This run uses the IHP SG13G2 PDK with a modified .lib file. The gates' delay, capacitance and power values were changed, so the results differ from those of the original IHP SG13G2. The other PDK files (.lef, .gds, wire RC) are unchanged.

**src/rtl/crc_stream_pkg.sv**
```systemverilog
// Shared types and bit-level CRC helpers for the streaming CRC engine.
package crc_stream_pkg;

  typedef enum logic {
    IDLE  = 1'b0,
    ACCUM = 1'b1
  } crc_state_t;

  localparam int CRC_MAX_WIDTH = 32;

  function automatic logic [7:0] reflect8(input logic [7:0] value);
    logic [7:0] r;
    r = {<<{value}};
    return r;
  endfunction

  // Bit-reverse the low 'width' bits; the result sits in the low bits.
  function automatic logic [31:0] reflect_n(input logic [31:0] value, input int width);
    logic [31:0] r;
    r = {<<{value}};
    return r >> (CRC_MAX_WIDTH - width);
  endfunction

  // One byte through the MSB-first shift/XOR register, truncated to 'width' bits.
  function automatic logic [31:0] crc_byte_step(input logic [31:0] crc, input logic [7:0] data,
                                                input logic [31:0] poly, input int width);
    logic [31:0] mask;
    logic [31:0] top;
    logic [31:0] c;
    logic [7:0]  d;
    logic        fb;
    mask = 32'((64'd1 << width) - 64'd1);
    top  = 32'(64'd1 << (width - 1));
    c    = crc & mask;
    d    = data;
    for (int i = 0; i < 8; i++) begin
      fb = ((c & top) != 32'd0) ^ d[7];
      c  = (c << 1) & mask;
      if (fb) c = c ^ (poly & mask);
      d  = d << 1;
    end
    return c;
  endfunction

endpackage

```
**src/rtl/crc_beat_next.sv**
```systemverilog
// Combinational next-CRC for one beat: kept bytes are folded in ascending order, others skipped.
module crc_beat_next
  import crc_stream_pkg::*;
#(
  parameter int          CRC_WIDTH  = 8,
  parameter logic [31:0] POLY       = 32'h07,
  parameter bit          REFIN      = 1'b0,
  parameter int          DATA_WIDTH = 32
) (
  input  logic [CRC_WIDTH-1:0]    i_crc,
  input  logic [DATA_WIDTH-1:0]   i_data,
  input  logic [DATA_WIDTH/8-1:0] i_keep,
  output logic [CRC_WIDTH-1:0]    o_crc
);

  localparam int NB = DATA_WIDTH / 8;

  logic [31:0]           w_c;
  logic [DATA_WIDTH-1:0] w_d;
  logic [NB-1:0]         w_k;
  logic [7:0]            w_b;

  always_comb begin
    w_c = 32'(i_crc);
    w_d = i_data;
    w_k = i_keep;
    w_b = '0;
    for (int n = 0; n < NB; n++) begin
      w_b = REFIN ? reflect8(w_d[7:0]) : w_d[7:0];
      if (w_k[0]) w_c = crc_byte_step(w_c, w_b, POLY, CRC_WIDTH);
      w_d = w_d >> 8;
      w_k = w_k >> 1;
    end
    o_crc = CRC_WIDTH'(w_c);
  end

endmodule

```
**src/rtl/crc_stream_engine.sv**
```systemverilog
// Streaming multi-beat CRC engine with valid/ready on both sides and one registered result per frame.
// Define CRC_STREAM_CHECK_EN to add the m_crc_ok residue-match output.
module crc_stream_engine
  import crc_stream_pkg::*;
#(
  parameter int          CRC_WIDTH  = 8,
  parameter logic [31:0] POLY       = 32'h07,
  parameter logic [31:0] INIT       = 32'h00,
  parameter bit          REFIN      = 1'b0,
  parameter bit          REFOUT     = 1'b0,
  parameter logic [31:0] XOR_OUT    = 32'h00,
  parameter int          DATA_WIDTH = 32
`ifdef CRC_STREAM_CHECK_EN
  ,
  parameter logic [31:0] CHECK_RESIDUE = 32'h00
`endif
) (
  input  logic                    clk,
  input  logic                    reset,
  input  logic [DATA_WIDTH-1:0]   s_data,
  input  logic [DATA_WIDTH/8-1:0] s_keep,
  input  logic                    s_last,
  input  logic                    s_valid,
  output logic                    s_ready,
  output logic [CRC_WIDTH-1:0]    m_crc,
  output logic                    m_valid,
  input  logic                    m_ready
`ifdef CRC_STREAM_CHECK_EN
  ,
  output logic                    m_crc_ok
`endif
);

  localparam logic [CRC_WIDTH-1:0] INIT_T = INIT[CRC_WIDTH-1:0];
  localparam logic [CRC_WIDTH-1:0] XOR_T  = XOR_OUT[CRC_WIDTH-1:0];

  crc_state_t           r_state;
  crc_state_t           w_state_next;
  logic [CRC_WIDTH-1:0] r_acc;
  logic [CRC_WIDTH-1:0] r_crc;
  logic                 r_valid;
  logic [CRC_WIDTH-1:0] w_crc_start;
  logic [CRC_WIDTH-1:0] w_crc_beat;
  logic [CRC_WIDTH-1:0] w_result;
  logic                 w_accept;
  logic                 w_frame_done;

  // Ready depends only on the output register and m_ready, never on s_valid.
  assign s_ready      = !r_valid | m_ready;
  assign w_accept     = s_valid & s_ready;
  assign w_frame_done = w_accept & s_last;
  assign w_crc_start  = (r_state == IDLE) ? INIT_T : r_acc;

  crc_beat_next #(
    .CRC_WIDTH  (CRC_WIDTH),
    .POLY       (POLY),
    .REFIN      (REFIN),
    .DATA_WIDTH (DATA_WIDTH)
  ) u_beat_next (
    .i_crc  (w_crc_start),
    .i_data (s_data),
    .i_keep (s_keep),
    .o_crc  (w_crc_beat)
  );

  always_comb begin
    w_result = w_crc_beat;
    if (REFOUT) w_result = CRC_WIDTH'(reflect_n(32'(w_crc_beat), CRC_WIDTH));
    w_result = w_result ^ XOR_T;
  end

  always_comb begin
    w_state_next = r_state;
    if (w_accept) w_state_next = s_last ? IDLE : ACCUM;
  end

  always_ff @(posedge clk) begin
    if (reset) begin
      r_state <= IDLE;
      r_acc   <= INIT_T;
      r_crc   <= '0;
      r_valid <= 1'b0;
    end else begin
      r_state <= w_state_next;
      if (w_accept) r_acc <= s_last ? INIT_T : w_crc_beat;
      // A new result may replace one being consumed in the same cycle.
      if (w_frame_done) begin
        r_crc   <= w_result;
        r_valid <= 1'b1;
      end else if (m_ready) begin
        r_valid <= 1'b0;
      end
    end
  end

`ifdef CRC_STREAM_CHECK_EN
  logic r_crc_ok;

  always_ff @(posedge clk) begin
    if (reset) begin
      r_crc_ok <= 1'b0;
    end else if (w_frame_done) begin
      r_crc_ok <= (w_result == CRC_WIDTH'(CHECK_RESIDUE));
    end
  end

  assign m_crc_ok = r_crc_ok;
`endif

  assign m_crc   = r_crc;
  assign m_valid = r_valid;

endmodule

```
**config.mk**
```make
export PLATFORM = ihp-sg13g2
export DESIGN_NAME = crc_stream_engine
export DESIGN_NICKNAME = d
export VERILOG_FILES = /design/src/rtl/crc_stream_pkg.sv /design/src/rtl/crc_beat_next.sv /design/src/rtl/crc_stream_engine.sv
export SDC_FILE = /design/constraint.sdc
export NUM_CORES = 1
export LEC_CHECK = 0
export BUFFER_PORTS_ARGS = -buffer_cell sg13g2_buf_2
export CORE_MARGIN = 20
export CORE_UTILIZATION = 60
export CTS_CLUSTER_SIZE = 7
export DETAILED_ROUTE_END_ITERATION = 10
export GPL_TIMING_DRIVEN = 0
export LIB_FILES = /design/modified/sg13g2_stdcell_typ_1p20V_25C.lib
export MAX_ROUTING_LAYER = Metal4
export PLACE_DENSITY = 0.83
export SYNTH_ARGS = -nofsm -noshare
export SYNTH_HDL_FRONTEND = slang
export SYNTH_SLANG_ARGS = --single-unit
```
**constraint.sdc**
```tcl
create_clock -name clk -period 3.2 [get_ports clk]
set_input_delay 0.32 -clock clk [delete_from_list [all_inputs] [get_ports clk]]
set_output_delay 0.32 -clock clk [all_outputs]
set_load 0.005 [all_outputs]
```
**ihp-sg13g2_excerpts/config.mk**
```make
# From ihp-sg13g2/config.mk (excerpt)
# The design's config.mk overrides what is set with ?=.
export DONT_USE_CELLS += \
sg13g2_lgcp_1 \
sg13g2_sighold \
sg13g2_slgcp_1 \
sg13g2_dfrbp_2
export MIN_ROUTING_LAYER    ?= Metal2
export MAX_ROUTING_LAYER    ?= Metal5
```
**ihp-sg13g2_excerpts/tech.lef**
```lef
# From ihp-sg13g2/lef/sg13g2_tech.lef (excerpt)
LAYER Metal2
  TYPE ROUTING ;
  DIRECTION VERTICAL ;
  PITCH 0.48 ;
  WIDTH 0.20 ;
END Metal2
LAYER Metal3
  TYPE ROUTING ;
  DIRECTION HORIZONTAL ;
  PITCH 0.42 ;
  WIDTH 0.20 ;
END Metal3
LAYER Metal4
  TYPE ROUTING ;
  DIRECTION VERTICAL ;
  PITCH 0.48 ;
  WIDTH 0.20 ;
END Metal4
LAYER Metal5
  TYPE ROUTING ;
  DIRECTION HORIZONTAL ;
  PITCH 0.42 ;
  WIDTH 0.20 ;
END Metal5
# From ihp-sg13g2/lef/sg13g2_stdcell.lef (excerpt)
SITE CoreSite
  CLASS CORE ;
  SIZE 0.48 BY 3.78 ;
END CoreSite
```
**ihp-sg13g2_excerpts/setRC.tcl**
```tcl
# From ihp-sg13g2/setRC.tcl (excerpt)
# Resistance in kohm and capacitance in pF, per um of wire. Final timing uses extracted values instead.
set_layer_rc -layer Metal2 -resistance 2.53519E-03 -capacitance 1.69121E-04
set_layer_rc -layer Metal3 -resistance 1.54329E-03 -capacitance 1.82832E-04
set_layer_rc -layer Metal4 -resistance 6.31424E-04 -capacitance 1.66454E-04
set_layer_rc -layer Metal5 -resistance 6.84051E-04 -capacitance 8.57431E-05
set_wire_rc -signal -resistance 2.07259E-03 -capacitance 1.73072E-04
set_wire_rc -clock -resistance 2.48603E-03 -capacitance 1.44812E-04
```
**ihp-sg13g2_excerpts/modified/cells.lib**
```liberty
/* Modified .lib (not the original IHP SG13G2 values) */
/* An excerpt, not the whole library; the values are the modified ones that the flow read. It holds,
   for a selection of cell families, the type with the most total area after synthesis of the first
   run. It also covers part of the worst setup path after layout of the first run. Some of that
   path's arcs have their delay table, with only the index points near the path's slews and loads.
   Where several tables fit an arc's edges, the slowest sets its delay; tables that set no delay on
   this path are left out. The other tables are samples, cut to their first index points. Everything
   else is left out. */
/* /design/modified/sg13g2_stdcell_typ_1p20V_25C.lib (modified) */
library (sg13g2_stdcell_typ_1p20V_25C) {
  delay_model : table_lookup;
  capacitive_load_unit (1,pf);
  leakage_power_unit : "1pW";
  time_unit : "1ns";
  voltage_unit : "1V";
  nom_voltage : 1.2;
  power_lut_template (POWER_7x7ds1) {
    variable_1 : input_transition_time;
    variable_2 : total_output_net_capacitance;
  }
  lu_table_template (TIMING_DELAY_7x7ds1) {
    variable_1 : input_net_transition;
    variable_2 : total_output_net_capacitance;
  }
  power_lut_template (passive_POWER_7x1ds1) {
    variable_1 : input_transition_time;
  }
  cell (sg13g2_a21oi_1) {
    area : 9.072;
    cell_leakage_power : 129.359;
    pin (Y) {
      direction : "output";
      function : "!((A1*A2)+B1)";
    }
    pin (A1) {
      direction : "input";
      capacitance : 0.00226044;
    }
    pin (A2) {
      direction : "input";
      capacitance : 0.00228712;
    }
    pin (B1) {
      direction : "input";
      capacitance : 0.00215872;
    }
  }
  cell (sg13g2_a221oi_1) {
    area : 14.5152;
    pin (Y) {
      direction : "output";
      function : "!((A1*A2)+(B1*B2)+C1)";
      timing () {
        related_pin : "A1";
        timing_sense : negative_unate;
        timing_type : combinational;
        when : "(A2 * !B1 * !B2 * !C1)";
        cell_fall (TIMING_DELAY_7x7ds1) {
          index_1 ("0.0966, 0.174");
          index_2 ("0.001, 0.0234");
          values ( \
            "0.0926765, 0.205134", \
            "0.118422, 0.245942" \
          );
        }
      }
    }
    pin (A1) {
      direction : "input";
      capacitance : 0.00222491;
    }
    pin (A2) {
      direction : "input";
      capacitance : 0.00225185;
    }
    pin (B1) {
      direction : "input";
      capacitance : 0.0021934;
    }
    pin (B2) {
      direction : "input";
      capacitance : 0.00226544;
    }
    pin (C1) {
      direction : "input";
      capacitance : 0.00214193;
    }
  }
  cell (sg13g2_and2_1) {
    area : 9.072;
    cell_leakage_power : 194.03;
    pin (X) {
      direction : "output";
      function : "(A*B)";
      timing () {
        related_pin : "A";
        timing_sense : positive_unate;
        timing_type : combinational;
        cell_rise (TIMING_DELAY_7x7ds1) {
          index_1 ("0.0186, 0.0966");
          index_2 ("0.001, 0.0234, 0.039");
          values ( \
            "0.0848608, 0.172905, 0.228845", \
            "0.126064, 0.215354, 0.271196" \
          );
        }
      }
    }
    pin (A) {
      direction : "input";
      capacitance : 0.00185607;
    }
    pin (B) {
      direction : "input";
      capacitance : 0.00185137;
    }
  }
  cell (sg13g2_buf_1) {
    area : 7.2576;
    pin (X) {
      direction : "output";
      function : "A";
      timing () {
        related_pin : "A";
        timing_sense : positive_unate;
        timing_type : combinational;
        cell_rise (TIMING_DELAY_7x7ds1) {
          index_1 ("0.0186, 0.0966");
          index_2 ("0.0234, 0.039, 0.0648");
          values ( \
            "0.116468, 0.16048, 0.233127", \
            "0.15072, 0.194804, 0.267337" \
          );
        }
      }
    }
    pin (A) {
      direction : "input";
      capacitance : 0.00224076;
    }
  }
  cell (sg13g2_buf_8) {
    area : 23.5872;
    cell_leakage_power : 1094.45;
    pin (X) {
      direction : "output";
      function : "A";
    }
    pin (A) {
      direction : "input";
      capacitance : 0.00848012;
    }
  }
  cell (sg13g2_dfrbpq_1) {
    area : 48.9888;
    cell_leakage_power : 735.143;
    pin (Q) {
      direction : "output";
      function : "IQ";
      timing () {
        related_pin : "CLK";
        timing_sense : non_unate;
        timing_type : rising_edge;
        cell_rise (TIMING_DELAY_7x7ds1) {
          index_1 ("0.0186, 0.0966, 0.174");
          index_2 ("0.001, 0.0234");
          values ( \
            "0.121923, 0.172814", \
            "0.151229, 0.202568", \
            "0.171251, 0.222495" \
          );
        }
      }
    }
    pin (CLK) {
      direction : "input";
      capacitance : 0.00229883;
      internal_power () {
        rise_power (passive_POWER_7x1ds1) {
          index_1 ("0.0186, 0.0966, 0.174");
          values ( \
            "0.0124829, 0.0120464, 0.0120762" \
          );
        }
      }
    }
    pin (D) {
      direction : "input";
      capacitance : 0.00117828;
    }
    pin (RESET_B) {
      direction : "input";
      capacitance : 0.00422193;
    }
    ff (IQ,IQN) {
      clear : "RESET_B'";
      clocked_on : "CLK";
      next_state : "D";
    }
  }
  cell (sg13g2_inv_1) {
    area : 5.4432;
    cell_leakage_power : 64.8933;
    pin (Y) {
      direction : "output";
      function : "!(A)";
      timing () {
        related_pin : "A";
        timing_sense : negative_unate;
        timing_type : combinational;
        cell_rise (TIMING_DELAY_7x7ds1) {
          index_1 ("0.0186, 0.0966");
          index_2 ("0.001, 0.0234, 0.039");
          values ( \
            "0.0148066, 0.0611258, 0.0922586", \
            "0.02868, 0.0917129, 0.124086" \
          );
        }
      }
    }
    pin (A) {
      direction : "input";
      capacitance : 0.0026954;
    }
  }
  cell (sg13g2_mux2_1) {
    area : 18.144;
    cell_leakage_power : 342.411;
    pin (X) {
      direction : "output";
      function : "(!S*A0)+(S*A1)";
      timing () {
        related_pin : "S";
        timing_sense : negative_unate;
        timing_type : combinational;
        when : "(A0 * !A1)";
        cell_fall (TIMING_DELAY_7x7ds1) {
          index_1 ("0.0186, 0.0966");
          index_2 ("0.001, 0.0234");
          values ( \
            "0.174645, 0.257902", \
            "0.21671, 0.299876" \
          );
        }
      }
    }
    pin (A0) {
      direction : "input";
      capacitance : 0.00244688;
    }
    pin (A1) {
      direction : "input";
      capacitance : 0.00253846;
    }
    pin (S) {
      direction : "input";
      capacitance : 0.00444427;
    }
  }
  cell (sg13g2_nand2_1) {
    area : 7.2576;
    cell_leakage_power : 130.805;
    pin (Y) {
      direction : "output";
      function : "!(A*B)";
      timing () {
        related_pin : "A";
        timing_sense : negative_unate;
        timing_type : combinational;
        cell_rise (TIMING_DELAY_7x7ds1) {
          index_1 ("0.0186, 0.0966");
          index_2 ("0.001, 0.0234");
          values ( \
            "0.0174929, 0.0668824", \
            "0.0336533, 0.099725" \
          );
        }
      }
      internal_power () {
        related_pin : "B";
        rise_power (POWER_7x7ds1) {
          index_1 ("0.0186, 0.0966, 0.174");
          index_2 ("0.001, 0.0234");
          values ( \
            "0.00189897, 0.0020426", \
            "0.00175046, 0.00191008", \
            "0.00186371, 0.00185004" \
          );
        }
      }
    }
    pin (A) {
      direction : "input";
      capacitance : 0.0023376;
    }
    pin (B) {
      direction : "input";
      capacitance : 0.00241228;
    }
  }
  cell (sg13g2_nor2_1) {
    area : 7.2576;
    cell_leakage_power : 92.0451;
    pin (Y) {
      direction : "output";
      function : "!(A+B)";
    }
    pin (A) {
      direction : "input";
      capacitance : 0.00304068;
    }
    pin (B) {
      direction : "input";
      capacitance : 0.00291906;
    }
  }
  cell (sg13g2_nor4_2) {
    area : 21.7728;
    pin (Y) {
      direction : "output";
      function : "!(A+B+C+D)";
      timing () {
        related_pin : "A";
        timing_sense : negative_unate;
        timing_type : combinational;
        cell_rise (TIMING_DELAY_7x7ds1) {
          index_1 ("0.0966, 0.174");
          index_2 ("0.001, 0.0468");
          values ( \
            "0.105228, 0.317332", \
            "0.118052, 0.332374" \
          );
        }
      }
    }
    pin (A) {
      direction : "input";
      capacitance : 0.00575888;
    }
    pin (B) {
      direction : "input";
      capacitance : 0.00571716;
    }
    pin (C) {
      direction : "input";
      capacitance : 0.00567206;
    }
    pin (D) {
      direction : "input";
      capacitance : 0.00553397;
    }
  }
  cell (sg13g2_o21ai_1) {
    area : 9.072;
    cell_leakage_power : 130.439;
    pin (Y) {
      direction : "output";
      function : "!((A1+A2)*B1)";
      timing () {
        related_pin : "A2";
        timing_sense : negative_unate;
        timing_type : combinational;
        cell_rise (TIMING_DELAY_7x7ds1) {
          index_1 ("0.0186, 0.0966");
          index_2 ("0.001, 0.0234");
          values ( \
            "0.057899, 0.2142", \
            "0.0870184, 0.249472" \
          );
        }
      }
    }
    pin (A1) {
      direction : "input";
      capacitance : 0.00310183;
    }
    pin (A2) {
      direction : "input";
      capacitance : 0.00307335;
    }
    pin (B1) {
      direction : "input";
      capacitance : 0.00295286;
    }
  }
  cell (sg13g2_or3_1) {
    area : 12.7008;
    cell_leakage_power : 136.554;
    pin (X) {
      direction : "output";
      function : "(A+B+C)";
      timing () {
        related_pin : "A";
        timing_sense : positive_unate;
        timing_type : combinational;
        cell_rise (TIMING_DELAY_7x7ds1) {
          index_1 ("0.0186, 0.0966");
          index_2 ("0.001, 0.0234");
          values ( \
            "0.0529362, 0.108402", \
            "0.0864624, 0.142251" \
          );
        }
      }
    }
    pin (A) {
      direction : "input";
      capacitance : 0.00204944;
    }
    pin (B) {
      direction : "input";
      capacitance : 0.00199683;
    }
    pin (C) {
      direction : "input";
      capacitance : 0.00189843;
    }
  }
  cell (sg13g2_tiehi) {
    area : 7.2576;
    cell_leakage_power : 100.454;
    pin (L_HI) {
      direction : "output";
      function : "1";
    }
  }
  cell (sg13g2_xnor2_1) {
    area : 14.5152;
    cell_leakage_power : 188.924;
    pin (Y) {
      direction : "output";
      function : "!(A^B)";
      internal_power () {
        related_pin : "B";
        rise_power (POWER_7x7ds1) {
          index_1 ("0.0186, 0.0966, 0.174");
          index_2 ("0.001, 0.0234, 0.039");
          values ( \
            "0.00779557, 0.00776317, 0.00758631", \
            "0.00746512, 0.00761962, 0.00758207", \
            "0.00747059, 0.00763328, 0.00757939" \
          );
        }
      }
    }
    pin (A) {
      direction : "input";
      capacitance : 0.00562179;
    }
    pin (B) {
      direction : "input";
      capacitance : 0.00508831;
    }
  }
  cell (sg13g2_xor2_1) {
    area : 14.5152;
    pin (X) {
      direction : "output";
      function : "(A^B)";
      timing () {
        related_pin : "B";
        timing_sense : non_unate;
        timing_type : combinational;
        cell_rise (TIMING_DELAY_7x7ds1) {
          index_1 ("0.0186, 0.0966, 0.174");
          index_2 ("0.0234, 0.039");
          values ( \
            "0.173961, 0.259633", \
            "0.204533, 0.290629", \
            "0.23032, 0.317483" \
          );
        }
      }
    }
    pin (A) {
      direction : "input";
      capacitance : 0.00574527;
    }
    pin (B) {
      direction : "input";
      capacitance : 0.00513561;
    }
  }
}
```
# results with the modified .lib
== The excerpt's cells in the synthesized netlist of the first run ==
{| class="wikitable"
|+ Cells by type
! cell !! number !! total area (um^2)
|-
| xnor2_1 || 82 || 1190.2
|-
| dfrbpq_1 || 18 || 881.8
|-
| xor2_1 || 33 || 479.0
|-
| nand2_1 || 43 || 312.1
|-
| o21ai_1 || 24 || 217.7
|-
| buf_8 || 8 || 188.7
|-
| a21oi_1 || 20 || 181.4
|-
| mux2_1 || 9 || 163.3
|-
| nor2_1 || 17 || 123.4
|-
| and2_1 || 13 || 117.9
|-
| buf_1 || 10 || 72.6
|-
| or3_1 || 5 || 63.5
|-
| inv_1 || 10 || 54.4
|-
| a221oi_1 || 2 || 29.0
|-
| nor4_2 || 1 || 21.8
|-
| tiehi || 1 || 7.3
|-
| types not in the excerpt (22) || 92 || 1054.1
|-
| total || 388 || 5158.3
|}

== Worst setup path after layout of the first run, arc by arc ==
Loads are pin plus wire capacitance. Wire resistance can move a delay away from a plain table lookup.

* Path type: reg2reg
* Launch clock arrival: 0.1870 ns

{| class="wikitable"
|+ Arc by arc
! cell !! arc !! edges !! wire delay to the input (ns) !! input slew (ns) !! output load (pF) !! arc delay (ns)
|-
| dfrbpq_1 || CLK -> Q || rise -> rise || 0.0000 || 0.0389 || 0.0203 || 0.1733
|-
| buf_2 || A -> X || rise -> rise || 0.0002 || 0.0699 || 0.0121 || 0.0988
|-
| buf_1 || A -> X || rise -> rise || 0.0001 || 0.0375 || 0.0375 || 0.1643
|-
| buf_8 || A -> X || rise -> rise || 0.0002 || 0.1595 || 0.0149 || 0.1205
|-
| buf_1 || A -> X || rise -> rise || 0.0001 || 0.0281 || 0.0312 || 0.1424
|-
| a221oi_1 || A1 -> Y || rise -> fall || 0.0001 || 0.1341 || 0.0067 || 0.1355
|-
| nor4_2 || A -> Y || fall -> rise || 0.0000 || 0.1078 || 0.0337 || 0.2581
|-
| xnor2_1 || A -> Y || rise -> fall || 0.0012 || 0.2539 || 0.0107 || 0.1573
|-
| nor2_1 || B -> Y || fall -> rise || 0.0001 || 0.0976 || 0.0066 || 0.0727
|-
| xnor2_1 || B -> Y || rise -> rise || 0.0000 || 0.0633 || 0.0342 || 0.2493
|-
| xnor2_1 || A -> Y || rise -> rise || 0.0006 || 0.2884 || 0.0049 || 0.1521
|-
| mux2_1 || S -> X || rise -> fall || 0.0000 || 0.0926 || 0.0066 || 0.2354
|-
| xor2_1 || B -> X || fall -> rise || 0.0000 || 0.0554 || 0.0257 || 0.2008
|-
| xnor2_1 || B -> Y || rise -> rise || 0.0006 || 0.2216 || 0.0058 || 0.1387
|-
| xnor2_1 || B -> Y || rise -> rise || 0.0000 || 0.1015 || 0.0070 || 0.1140
|-
| mux2_1 || S -> X || rise -> fall || 0.0001 || 0.0956 || 0.0063 || 0.2360
|-
| xnor2_1 || B -> Y || fall -> fall || 0.0001 || 0.0545 || 0.0108 || 0.1207
|-
| o21ai_1 || A2 -> Y || fall -> rise || 0.0002 || 0.0810 || 0.0024 || 0.0913
|}

* Data arrival time: 3.0520 ns
* Required time: 3.2890 ns
* Path slack: 0.2370 ns

# results with the modified .lib
==> metrics list, run 1 <==
- The first routing iteration left 121 violations.
- Power per cell area: 332 nW/um^2
* Routed Antenna Nets: 0
- Type of destination of the critical path: register
- STA puts the critical path data arrival time at 3.05 ns.
* Top achievable clock speed: 337 MHz
* Initial core utilization: 0.644
- At the pin with the least slew margin, the transition time is 0.288 ns.
- Total inserted antenna cells: 0
- Yosys instantiated no cell more often than xnor2_1.
- Area of the core region: 8010 um^2
* Synthesized cell area: 5160 um^2
- Setup violations remaining at the end of the flow were counted as 0.
- After clock tree synthesis, the clock-pin slew on the worst setup and hold paths is 0.04 ns.
* Leakage: 256 nW
- Largest net degree at the start of global routing: 9
- The netlist uses 38 different library cells.
- At the worst endpoint, the required time is 3.29 ns.
- Simple-gate area share of the yosys netlist: 0.281
* Proportion of layout cells with a drive suffix above 1: 0.168
- Counting flops and latches in the post-synthesis netlist gives 18.
- Die outline width: 133 um
- On the final layout, the worst hold slack is 0.245 ns.
- Hold repair after CTS inserted 0 buffers.
* Fin crit period: 2.96 ns
- Via Count: 2666
* CTS Root Cell: buf_4
- The die covers 17600 um^2.
- Resized cells post-CTS: 0
* Leading cell types by count after synthesis: xnor2_1 (82), nand2_1 (43), xor2_1 (33)
- The finished layout holds 465 standard cells, fillers aside.
- The clock passes through at most 2 buffers.
* Cell taking the most area after synthesis: xnor2_1
* Height of the chip: 133 um
- The number of pins exceeding their max-slew limit in the final report was 0.
* Via count of the first global-routing pass: 2703
* Total number of clock tree sinks: 18
- The tightest min-delay check is of the reg -> reg type.
* TritonCTS clock tree: done
- Maximum fanout count along the critical path: 8
* Setup skew after layout: 0.00277 ns
* Total power consumption of the routed design: 1.94 mW
- I/O pin cnt: 51
- Clock latency on the worst-skew pair, taken at its later pin, is 0.19 ns.
- In the final layout, the multi-input gates occupy 3940 um^2.
- Residual overflow from global routing: 0
* Total of buffers placed on input and output ports: 45
* Final hold vios: 0
* Average routed wire per standard cell: 21.6 um
- Of the available clock period, the critical path in the final layout requires 0.926.
- By area, the combinational part of the netlist is dominated by XOR/XNOR gates.
- Post-synthesis compound-gate area fraction: 0.100
- Max-cap viol count: 0
- The initial antenna violation count is 0.
* Fraction of synthesized cell area in xor and xnor cells: 0.324
* Final cell area excluding filler cells: 5840 um^2
* Via density: 5.73
- The flow ran to the end, and the final reports show no timing, DRC or antenna violations.
* Worst slack at placement: 0.0904 ns
* First-pass GRT wire length: 16000 um
- Count of warnings emitted by yosys: 1
- After detailed placement, the design holds a cell count of 458.
- In the post-route analysis, the smallest setup slack over all paths is 0.237 ns.
- CTS H-tree lvls: 2
- Global-route total usage across every layer: 0.109
- Inserted Clock Buffers: 5
- For this run, the register share of the synthesized area comes to 0.171.
- Number of nets in the layout: 506
- Weighted congestion at the end of routability-driven global placement: 0.626
- The share of synthesized area in the top cell type comes to 0.231.
* Mapped Cells: 388
- Fill cells in the final layout number 411.
- The number of max-fanout violations in the final report came to 0.
- Placed wire-length estimate after detailed placement: 8600 um
- Synthesis-to-finish area growth: 13.2%
* Maximum vdd ir drop: 0.00413 V
- After floorplanning, the core was divided into 23 placement rows.
- In this run the tightest slew margin relative to its limit is 0.885.
* RSZ-0062 raised after global routing: false
- The critical path is of the reg -> reg type.
- Syn_area_per_cell: 13.3 um^2
* Router iterations before antenna repair: 4
- Final routed DRC violation total: 0
- Top flip-flop cell by instance count after synthesis: dfrbpq_1
* Sequential cell area: 882 um^2
- Total detailed-routing wirelength: 10000 um
- Worst Setup Start Kind: register
- Measured on the finished design, the core utilization comes to 0.729.
- Of the post-synthesis cell area, the part taken by muxes is 0.0587.
* Area contributors post-synth: xnor2_1 (23%), dfrbpq_1 (17%), xor2_1 (9.3%), nand2_1 (6.1%), nand3_1 (4.2%)
- Once placement finished, the instance area stood at 5750 um^2.
* Number of tapcells: 0
- For the final routed database, the setup TNS stands at 0 ns.
- Once the clock tree was built, the setup fixing pass inserted 0 buffers.
## sequential cells by signal (all words and copies together) (netlist names)
name     count
m_crc        8
r_acc        8
m_valid      1
r_state      1
## final timing paths
path	from	endpoint	slack, ns	depth (start not counted)
max	r_state	r_acc[3]	0.24	17
min	m_crc[4]	m_crc[4]	0.24	2
max reg2reg	r_state	r_acc[3]	0.24	17
min reg2reg	m_crc[4]	m_crc[4]	0.24	2
## metal layers
metal / up-vias / global-route usage / wire length [um]
Metal1: 1453 / - / -
Metal3: 33 / 0.118 / 4300
Metal5: - / - / 0
Metal4: 0 / 0 / 146
Metal2: 1180 / 0.204 / 5580
## final cells by class
type,instances,area share
sequential,18,0.151
tie,18,0.0224
buffer,19,0.0463
clock buffer,7,0.0155
timing repair buffer,53,0.0799
multi-input combinational,339,0.674
inverter,11,0.0106
## report_power, final
group / switching [mW] / internal [mW] / total [mW]
registers: 0.0361 / 0.454 / 0.490
logic: 0.659 / 0.644 / 1.30
clock network: 0.0492 / 0.0933 / 0.143
## kinds of logic after synthesis
| kind of cell | after synthesis |
|---|---|
| DFF | 18 |
| xor gates and xnor gates | 115 |
| muxes | 16 |
| and+or+nand+nor | 155 |
| buffers and inverters | 30 |
| AOI/OAI and AO/OA | 53 |
| other | 1 |
## cell usage in the layout, fill, tap and decap left out, drive strengths merged, types with 3 or more instances in the layout
master / instances
tiehi: 18
or4: 4
nor2: 18
mux2: 16
and2: 13
o21ai: 24
nand4: 3
or3: 6
nor2b: 3
nor3: 5
buf: 79
nand3b: 10
xor2: 33
inv: 11
nor4: 8
xnor2: 82
a21o: 3
nand2b: 6
nand3: 24
dfrbpq: 18
and3: 5
nand2: 45
a21oi: 22
or2: 3
## worst max-delay path, cell delays in order (launching register included)
cell and delay (ns):
dfrbpq_1 0.17, buf_2 0.10, buf_1 0.16, buf_8 0.12, buf_1 0.14, a221oi_1 0.14, nor4_2 0.26, xnor2_1 0.16
nor2_1 0.07, xnor2_1 0.25, xnor2_1 0.15, mux2_1 0.24, xor2_1 0.20, xnor2_1 0.14, xnor2_1 0.11, mux2_1 0.24
xnor2_1 0.12, o21ai_1 0.09
No activity file was read; power rests on OpenSTA's default activity.
==> inputs of run 2 (changes only) <==
- SYNTH_HIERARCHICAL: default -> 1
# results with the modified .lib
==> run 2 against run 1 <==
Clock skew about the same. First-iteration DRC count up 5.0%. Area after synthesis down 1.1%. Final cell count down 3.4%. Sequential share of layout area about the same. Total power up 3.2%. Register-to-register slack about the same. Core utilization up 0.50 points. Via count down 7.2%. Final area up 0.16%. Setup slack better by 0.0054 ns. Non-clock buffer count up 11. Critical path type unchanged.
==> metrics list, run 2 <==
- Outcome: complete, no violations (unchanged)
* Path type of the worst setup path: reg -> reg (unchanged)
- The I/O pin count is 51 (unchanged).
- Max-fanout violation count: 0 (unchanged)
* Setup skew after layout: 0.00301 ns (was 0.00277 ns)
* Worst slack at placement: 0.165 ns (was 0.0904 ns)
- The number of rows created at floorplan was 23 (unchanged).
* Most common cell after layout, fill and taps aside: xnor2_1 (unchanged)
- Final hold vios: 0 (unchanged)
- The logic depth of the worst register-to-register path came to 20 (was 17).
* Setup-violating endpoint count in the final report: 0 (unchanged)
- The type of element launching the critical path is a register (unchanged).
- Crit path max-delay cell type: mux2_2 (was nor4_2)
* Worst path buffer plus inverter count: 3 (was 4)
- The number of buffers added on ports was 42 (was 45).
- The count of vias placed by the detailed router is 2475 (was 2666).
- The wire length of the first global-routing pass is 15700 um (was 16000 um).
- Register-to-register path setup slack: 0.24 ns (about the same)
- Number of antenna violations at the first check in global routing: 0 (unchanged)
* Top flip-flop cell by instance count after synthesis: dfrbpq_1 (unchanged)
- Cell taking the most area after synthesis: xnor2_1 (unchanged)
- Placed wire-length estimate after detailed placement: 8430 um (was 8600 um)
* Final routed DRC violation total: 0 (unchanged)
- TritonCTS clock tree: done (unchanged)
- Weighted congestion at the end of routability-driven global placement: 0.658 (was 0.626)
- The slew at the pin closest to its max-slew limit came to 0.286 ns (was 0.288 ns).
* Hold Path Cell Cnt: 2 (unchanged)
* End of the worst register-to-register path: r_acc[7] (was r_acc[3])
* Clock transition at path regs: 0.03 ns (was 0.04 ns)
* Headroom to the max-slew limit: 0.886 (was 0.885)
* Area of the core region: 7970 um^2 (was 8010 um^2)
- CTS Root Cell: buf_4 (unchanged)
- Number of pins with negative max-slew slack in the final report: 0 (unchanged)
- R2R Path Start: r_state (unchanged)
- Global-route total usage across every layer: 0.107 (was 0.109)
- The minimum clock period after layout is 2.96 ns (about the same).
* Maximum vdd ir drop: 0.00384 V (was 0.00413 V)
- Fin worst setup slack: 0.242 ns (was 0.237 ns)
- Sum of negative setup slack: 0 ns (unchanged)
- Router iterations before antenna repair: 4 (unchanged)
* Synthesized flop and latch total: 18 (unchanged)
* Residual overflow from global routing: 0 (unchanged)
- Via density: 5.51 (was 5.73)
* Most common cell type on the critical path: xnor2_1 (unchanged)
- Arrival time at the worst endpoint: 3.04 ns (was 3.05 ns)
- Count of warnings emitted by yosys: 4 (was 1)
- Largest net degree at the start of global routing: 9 (unchanged)
- The number of violations reported at the end of detailed-routing iteration 0 came to 127 (was 121).
* Synthesis-to-finish area growth: 14.6% (was 13.2%)
* Total number of clock tree sinks: 18 (unchanged)
- Maximum single-stage delay on the critical path: 0.28 ns (was 0.26 ns)
- The synthesized area per cell came to 14.1 um^2 (was 13.3 um^2).
- Count of different cell masters after synthesis: 36 (was 38)
* Top achievable clock speed: 338 MHz (was 337 MHz)
- Power per cell area: 342 nW/um^2 (was 332 nW/um^2)
- Most used cells in the layout excluding fill and tap cells: xnor2_1 (94), buf_2 (52), xor2_1 (37) (was xnor2_1 (82), buf_2 (48), nand2_1 (43)).
* Synthesized cell area: 5100 um^2 (was 5160 um^2)
* Inserted Clock Buffers: 5 (unchanged)
- The antenna cell count was 0 (unchanged).
- The maximum number of buffers from clock root to sink was 2 (unchanged).
* Die outline width: 132 um (was 133 um)
- The terminating pin of the worst hold path is r_state (was m_crc[4]).
* Mapped Cells: 363 (was 388)
* Maximum fanout count along the critical path: 8 (unchanged)
- The area of the die is 17500 um^2 (was 17600 um^2).
* Hold path startpoint: r_state (was m_crc[4])
- Total detailed-routing wirelength: 9720 um (was 10000 um)
- The post-layout net count is 490 (was 506).
- Leading cell types by count after synthesis: xnor2_1 (94), xor2_1 (37), nand2_1 (24), nor2b_1 (24), o21ai_1 (19) (was xnor2_1 (82), nand2_1 (43), xor2_1 (33)).
* Proportion of synthesized chip area in sequential cells: 0.173 (was 0.171)
* Routed Antenna Nets: 0 (unchanged)
- Most instantiated library cell after synthesis: xnor2_1 (unchanged)
- The starting density of the core is 0.640 (was 0.644).
- CP Cell Sequence: buf_1 -> and2_2 -> buf_16 -> xnor2_1 -> buf_2 -> xnor2_1 -> mux2_2 -> xnor2_1 -> xor2_1 -> xnor2_1 -> a21o_2 -> a21o_1 -> mux2_1 -> xnor2_1 -> xnor2_1 -> xor2_1 -> nand2_1 -> xor2_1 -> nand4_1 -> a21oi_1 (was buf_2 -> buf_1 -> buf_8 -> buf_1 -> a221oi_1 -> nor4_2 -> xnor2_1 -> nor2_1 -> xnor2_1 -> xnor2_1 -> mux2_1 -> xor2_1 -> xnor2_1 -> xnor2_1 -> mux2_1 -> xnor2_1 -> o21ai_1).
- Max-cap viol count: 0 (unchanged)
- The family of cells with the greatest summed delay on the critical path is XOR/XNOR gates (unchanged).
- Area share of the leading cell type in the synthesized netlist: 0.267 (was 0.231)
- Proportion of layout cells with a drive suffix above 1: 0.178 (was 0.168)
- Area contributors post-synth: xnor2_1 (27%), dfrbpq_1 (17%), xor2_1 (11%), mux2_1 (6.0%), nor2b_1 (4.3%) (was xnor2_1 (23%), dfrbpq_1 (17%), xor2_1 (9.3%), nand2_1 (6.1%), nand3_1 (4.2%))
- Hold Path Class: reg -> reg (unchanged)
- The power after layout is 2.00 mW (was 1.94 mW).
- The post-route clock period utilization came to 0.924 (was 0.926).
* Data required time at the worst endpoint: 3.28 ns (was 3.29 ns)
* Skew-Pair Late Insertion Delay: 0.19 ns (about the same)
- The leakage power of the design came to 253 nW (was 256 nW).
- CTS H-tree lvls: 2 (unchanged)
* Via count of the first global-routing pass: 2574 (was 2703)
- Number of tapcells: 0 (unchanged)
- The die span in y is 132 um (was 133 um).
- Final-layout fill cell count: 402 (was 411)
* Type of destination of the critical path: register (unchanged)
- The per-cell routed wire length is 21.6 um (about the same).
[run 2: cell count changes after synthesis, moves of 8 or more]
cell and change:
nand3_1 -16, nand3b_1 -9, mux2_1 +8, nor2_1 -9, nor2b_1 +21, nand2_1 -19, xnor2_1 +12
[run 2: worst max path at each step]
stage / cells after the start / slack, ns / endpoint / from
global placement: 18 / 0.35 / r_acc[7] / r_state
finish: 20 / 0.24 / r_acc[7] / r_state
CTS: 19 / 0.15 / r_acc[7] / r_state
global route: 20 / -0.003 / m_crc[5] / r_state
floorplan: 18 / 0.68 / m_crc[7] / r_state
detailed placement: 19 / 0.16 / r_acc[7] / r_state
[run 2: layout make-up]
cell class / count / area [um^2] / area share
sequential: 18 / 882 / 0.151
multi-input combinational: 316 / 3860 / 0.659
tie: 18 / 131 / 0.0223
clock buffer: 7 / 90.7 / 0.0155
timing repair buffer: 62 / 530 / 0.0906
inverter: 7 / 38.1 / 0.00652
buffer: 21 / 321 / 0.0549
[run 2: per-stage QoR]
step                      instances  hold slack, ns  utilization  instance area, um^2
after floorplan                 380           0.225            -                 5230
after global placement          422           0.238        0.703                 5610
after detailed placement        436           0.224        0.716                 5710
after CTS                       443           0.232        0.728                 5800
after global routing            449           0.262        0.734                 5850
final                           449           0.231        0.734                 5850
[run 2: power by group]
group / switching [mW] / total [mW] / internal (mW)
Clock: 0.0463 / 0.140 / 0.0932
Combinational: 0.651 / 1.39 / 0.734
Sequential: 0.0178 / 0.474 / 0.456
Total: 0.715 / 2.00 / 1.28
[run 2: logic make-up after synthesis]
family / share of synthesized area
other: 0.00142
AND/OR/NAND/NOR: 0.207
multiplexers: 0.0839
XOR/XNOR: 0.373
buffers and inverters: 0.0704
flip-flops: 0.173
AO/OA/AOI/OAI: 0.0914
[run 2: per-layer routing]
| layer | vias up | wire [um] | global-route usage |
|---|---|---|---|
| Metal1 | 1354 | - | - |
| Metal2 | 1075 | 5360 | 0.199 |
| Metal3 | 46 | 4170 | 0.117 |
| Metal4 | 0 | 196 | 0 |
| Metal5 | - | 0 | - |
[run 2: repair_timing]
action	4_1_cts	5_1_grt
setup endpoints to repair	0	11
setup buffers	0	6
resized for setup	0	1
hold buffers	0	0
[run 2: worst min-delay path, cell delays in order (launching register included)]
cell and delay [ns]:
dfrbpq_1 0.14, a21oi_1 0.04, nor3_1 0.03
==> inputs of run 3 (changes only) <==
- BUFFER_PORTS_ARGS: -buffer_cell sg13g2_buf_2 -> default
- CORE_UTILIZATION: 60 -> 66
- DONT_BUFFER_PORTS: default -> 1
- PLACE_DENSITY: 0.83 -> 0.82
- clock period: 3.2 -> 3.25 ns (I/O delays scaled with it)
# results with the modified .lib
==> run 3 against run 2 <==
Clock-buffer cell count unchanged. Critical path type unchanged. First-iteration DRC count up 9.4%. Critical endpoint unchanged. Hold slack better by 0.012 ns. Core utilization increased by 1.4 points. Sequential share of layout area rose by 1.2 points. Global-route usage increased by 0.15 points.
==> metrics list, run 3 (synthesis results as in run 2) <==
- Path type of the worst setup path: reg -> reg (unchanged)
- Hold worst-path end: r_state (unchanged)
- Most common cell after layout, fill and taps aside: xnor2_1 (unchanged)
- Setup-violating endpoint count in the final report: 0 (unchanged)
- Synthesis-to-finish area growth: 6.47% (was 14.6%)
- The slew at the pin closest to its max-slew limit came to 0.290 ns (was 0.286 ns).
- The wire length of the first global-routing pass came to 14500 um (was 15700 um).
- The per-cell routed wire length came to 23.0 um (was 21.6 um).
- The number of cells on the worst hold path is 2 (unchanged).
- The power per standard cell area is 351 nW/um^2 (was 342 nW/um^2).
- The initial antenna violation count came to 0 (unchanged).
* Resized cells post-CTS: 0 (unchanged)
- Proportion of layout cells with a drive suffix above 1: 0.0868 (was 0.178)
* Residual overflow from global routing: 0 (unchanged)
- Total number of clock tree sinks: 18 (unchanged)
- Total inserted antenna cells: 0 (unchanged)
- Clock transition at path regs: 0.04 ns (was 0.03 ns)
- The logic depth of the worst register-to-register path was 19 (was 20).
- The total clock buffers created by CTS is 5 (unchanged).
* CTS H-tree lvls: 2 (unchanged)
* Via density: 5.83 (was 5.51)
- The I/O pin count came to 51 (unchanged).
- The maximum fanout along the worst path was 8 (unchanged).
- Worst Setup Start Kind: register (unchanged)
- The die width was 128 um (was 132 um).
* Post-CTS setup buffers: 0 (unchanged)
* Height of the chip: 128 um (was 132 um)
- Hold bufs inserted after CTS: 0 (unchanged)
- The cell chosen for the clock root is buf_4 (unchanged).
* Total of buffers placed on input and output ports: 0 (was 42)
- The leakage power of the design came to 217 nW (was 253 nW).
- Data required time at the worst endpoint: 3.33 ns (was 3.28 ns)
* Max-cap viol count: 0 (unchanged)
- Headroom to the max-slew limit: 0.884 (was 0.886)
* Via Count: 2349 (was 2475)
* Fin crit period: 2.98 ns (was 2.96 ns)
- The post-route clock period utilization was 0.915 (was 0.924).
* Number of tapcells: 0 (unchanged)
* Final routed DRC violation total: 0 (unchanged)
* Worst hold slack across all endpoints: 0.243 ns (was 0.231 ns)
- Register-to-register path setup slack: 0.27 ns (was 0.24 ns)
* Initial core utilization: 0.702 (was 0.640)
- Global-route total usage across every layer: 0.108 (was 0.107)
- Standard-cell rows: 22 (was 23)
* Setup skew after layout: 0.00196 ns (was 0.00301 ns)
- The number of max-fanout violations in the final report is 0 (unchanged).
- Largest net degree at the start of global routing: 9 (unchanged)
- The maximum number of buffers from clock root to sink is 2 (unchanged).
- Final hold vios: 0 (unchanged)
* Weighted congestion at the end of routability-driven global placement: 0.623 (was 0.658)
- Most used cells in the layout excluding fill and tap cells: xnor2_1 (94), xor2_1 (37), nor2b_1 (24), nand2_1 (24), buf_1 (21) (was xnor2_1 (94), buf_2 (52), xor2_1 (37))
- Skew-Pair Late Insertion Delay: 0.18 ns (was 0.19 ns)
- Arrival time at the worst endpoint: 3.05 ns (was 3.04 ns)
- Routed Antenna Nets: 0 (unchanged)
- The hold path startpoint was r_state (unchanged).
- Outcome: complete, no violations (unchanged)
- Number of pins with negative max-slew slack in the final report: 0 (unchanged)
* Iteration-0 DRC count of the detailed router: 139 (was 127)
- The path class of the lowest-slack min-delay path is reg -> reg (unchanged).
- Total die area: 16400 um^2 (was 17500 um^2)
- The via count of the first global-routing pass came to 2380 (was 2574).
* Number of nets in the layout: 444 (was 490)
- The HPWL reported at the end of detailed placement came to 8090 um (was 8430 um).
- Top achievable clock speed: 336 MHz (was 338 MHz)
- TritonCTS clock tree: done (unchanged)
- End of the worst register-to-register path: r_acc[7] (unchanged)
- Type of destination of the critical path: register (unchanged)
* Area of the core region: 7260 um^2 (was 7970 um^2)
- The filler cell count came to 349 (was 402).
* Maximum vdd ir drop: 0.00568 V (was 0.00384 V)
* Router iterations before antenna repair: 4 (unchanged)
- Sum of negative setup slack: 0 ns (unchanged)
* RSZ-0062 raised after global routing: false
* R2R Path Start: r_state (unchanged)
- The overall routed net length came to 9270 um (was 9720 um).
-- run 3: cell count changes in the layout (fill, tap and decap cells not counted) --
| cell | delta |
|---|---|
| and2_1 | +1 |
| buf_2 | -44 |
| buf_1 | -2 |
| and2_2 | -1 |
-- run 3: area by class of cell --
cell class	count	area, um^2	area share
plain buffers	21	321	0.0591
multi-input cells	316	3850	0.709
flip-flops and latches	18	882	0.162
repair buffers	16	116	0.0214
inverters	7	38.1	0.00701
tie cells	18	131	0.0240
clock buffers	7	90.7	0.0167
-- run 3: worst max path at each step --
stage	start	to	slack, ns	cells after the start
final	r_state	r_acc[7]	0.27	19
after global routing	r_state	m_crc[7]	0.03	19
after CTS	r_state	m_crc[7]	0.19	19
after detailed placement	r_state	m_crc[7]	0.21	19
after global placement	r_state	r_acc[7]	0.39	18
after floorplan	r_state	m_crc[7]	0.73	18
-- run 3: layer usage --
metal / track usage / vias up / wire [um]
Metal1: - / 1264 / -
Metal2: 0.197 / 1040 / 5080
Metal3: 0.123 / 45 / 4010
Metal4: 0 / 0 / 180
Metal5: - / - / 0
-- run 3: per-stage QoR --
stage | util | worst slack [ns] | power [mW] | area (um^2) | std cells
4_1_cts | 0.746 | 0.193 | 1.91 | 5420 | 401
3_5_place_dp | 0.733 | 0.213 | 1.76 | 5330 | 394
3_3_place_gp | 0.719 | 0.389 | 1.71 | 5230 | 380
2_1_floorplan | - | 0.727 | 1.55 | 5230 | 380
5_1_grt | 0.748 | 0.0324 | 2.03 | 5430 | 403
6_report | 0.748 | 0.275 | 1.91 | 5430 | 403
-- run 3: critical path, cell delays in order, from the launching register on --
cell	delay [ns]
dfrbpq_1	0.14
buf_1	0.13
and2_1	0.21
buf_16	0.11
xnor2_1	0.15
xnor2_1	0.16
mux2_2	0.28
xnor2_1	0.13
xor2_1	0.15
xnor2_1	0.11
a21o_2	0.18
a21o_1	0.12
mux2_1	0.16
xnor2_1	0.15
xnor2_1	0.16
xor2_1	0.13
nand2_1	0.05
xor2_1	0.13
nand4_1	0.10
a21oi_1	0.11
-- run 3: power by group --
part / switching, mW / internal (mW) / total (mW)
combinational: 0.620 / 0.679 / 1.30
sequential: 0.0230 / 0.449 / 0.472
clock: 0.0458 / 0.0918 / 0.138
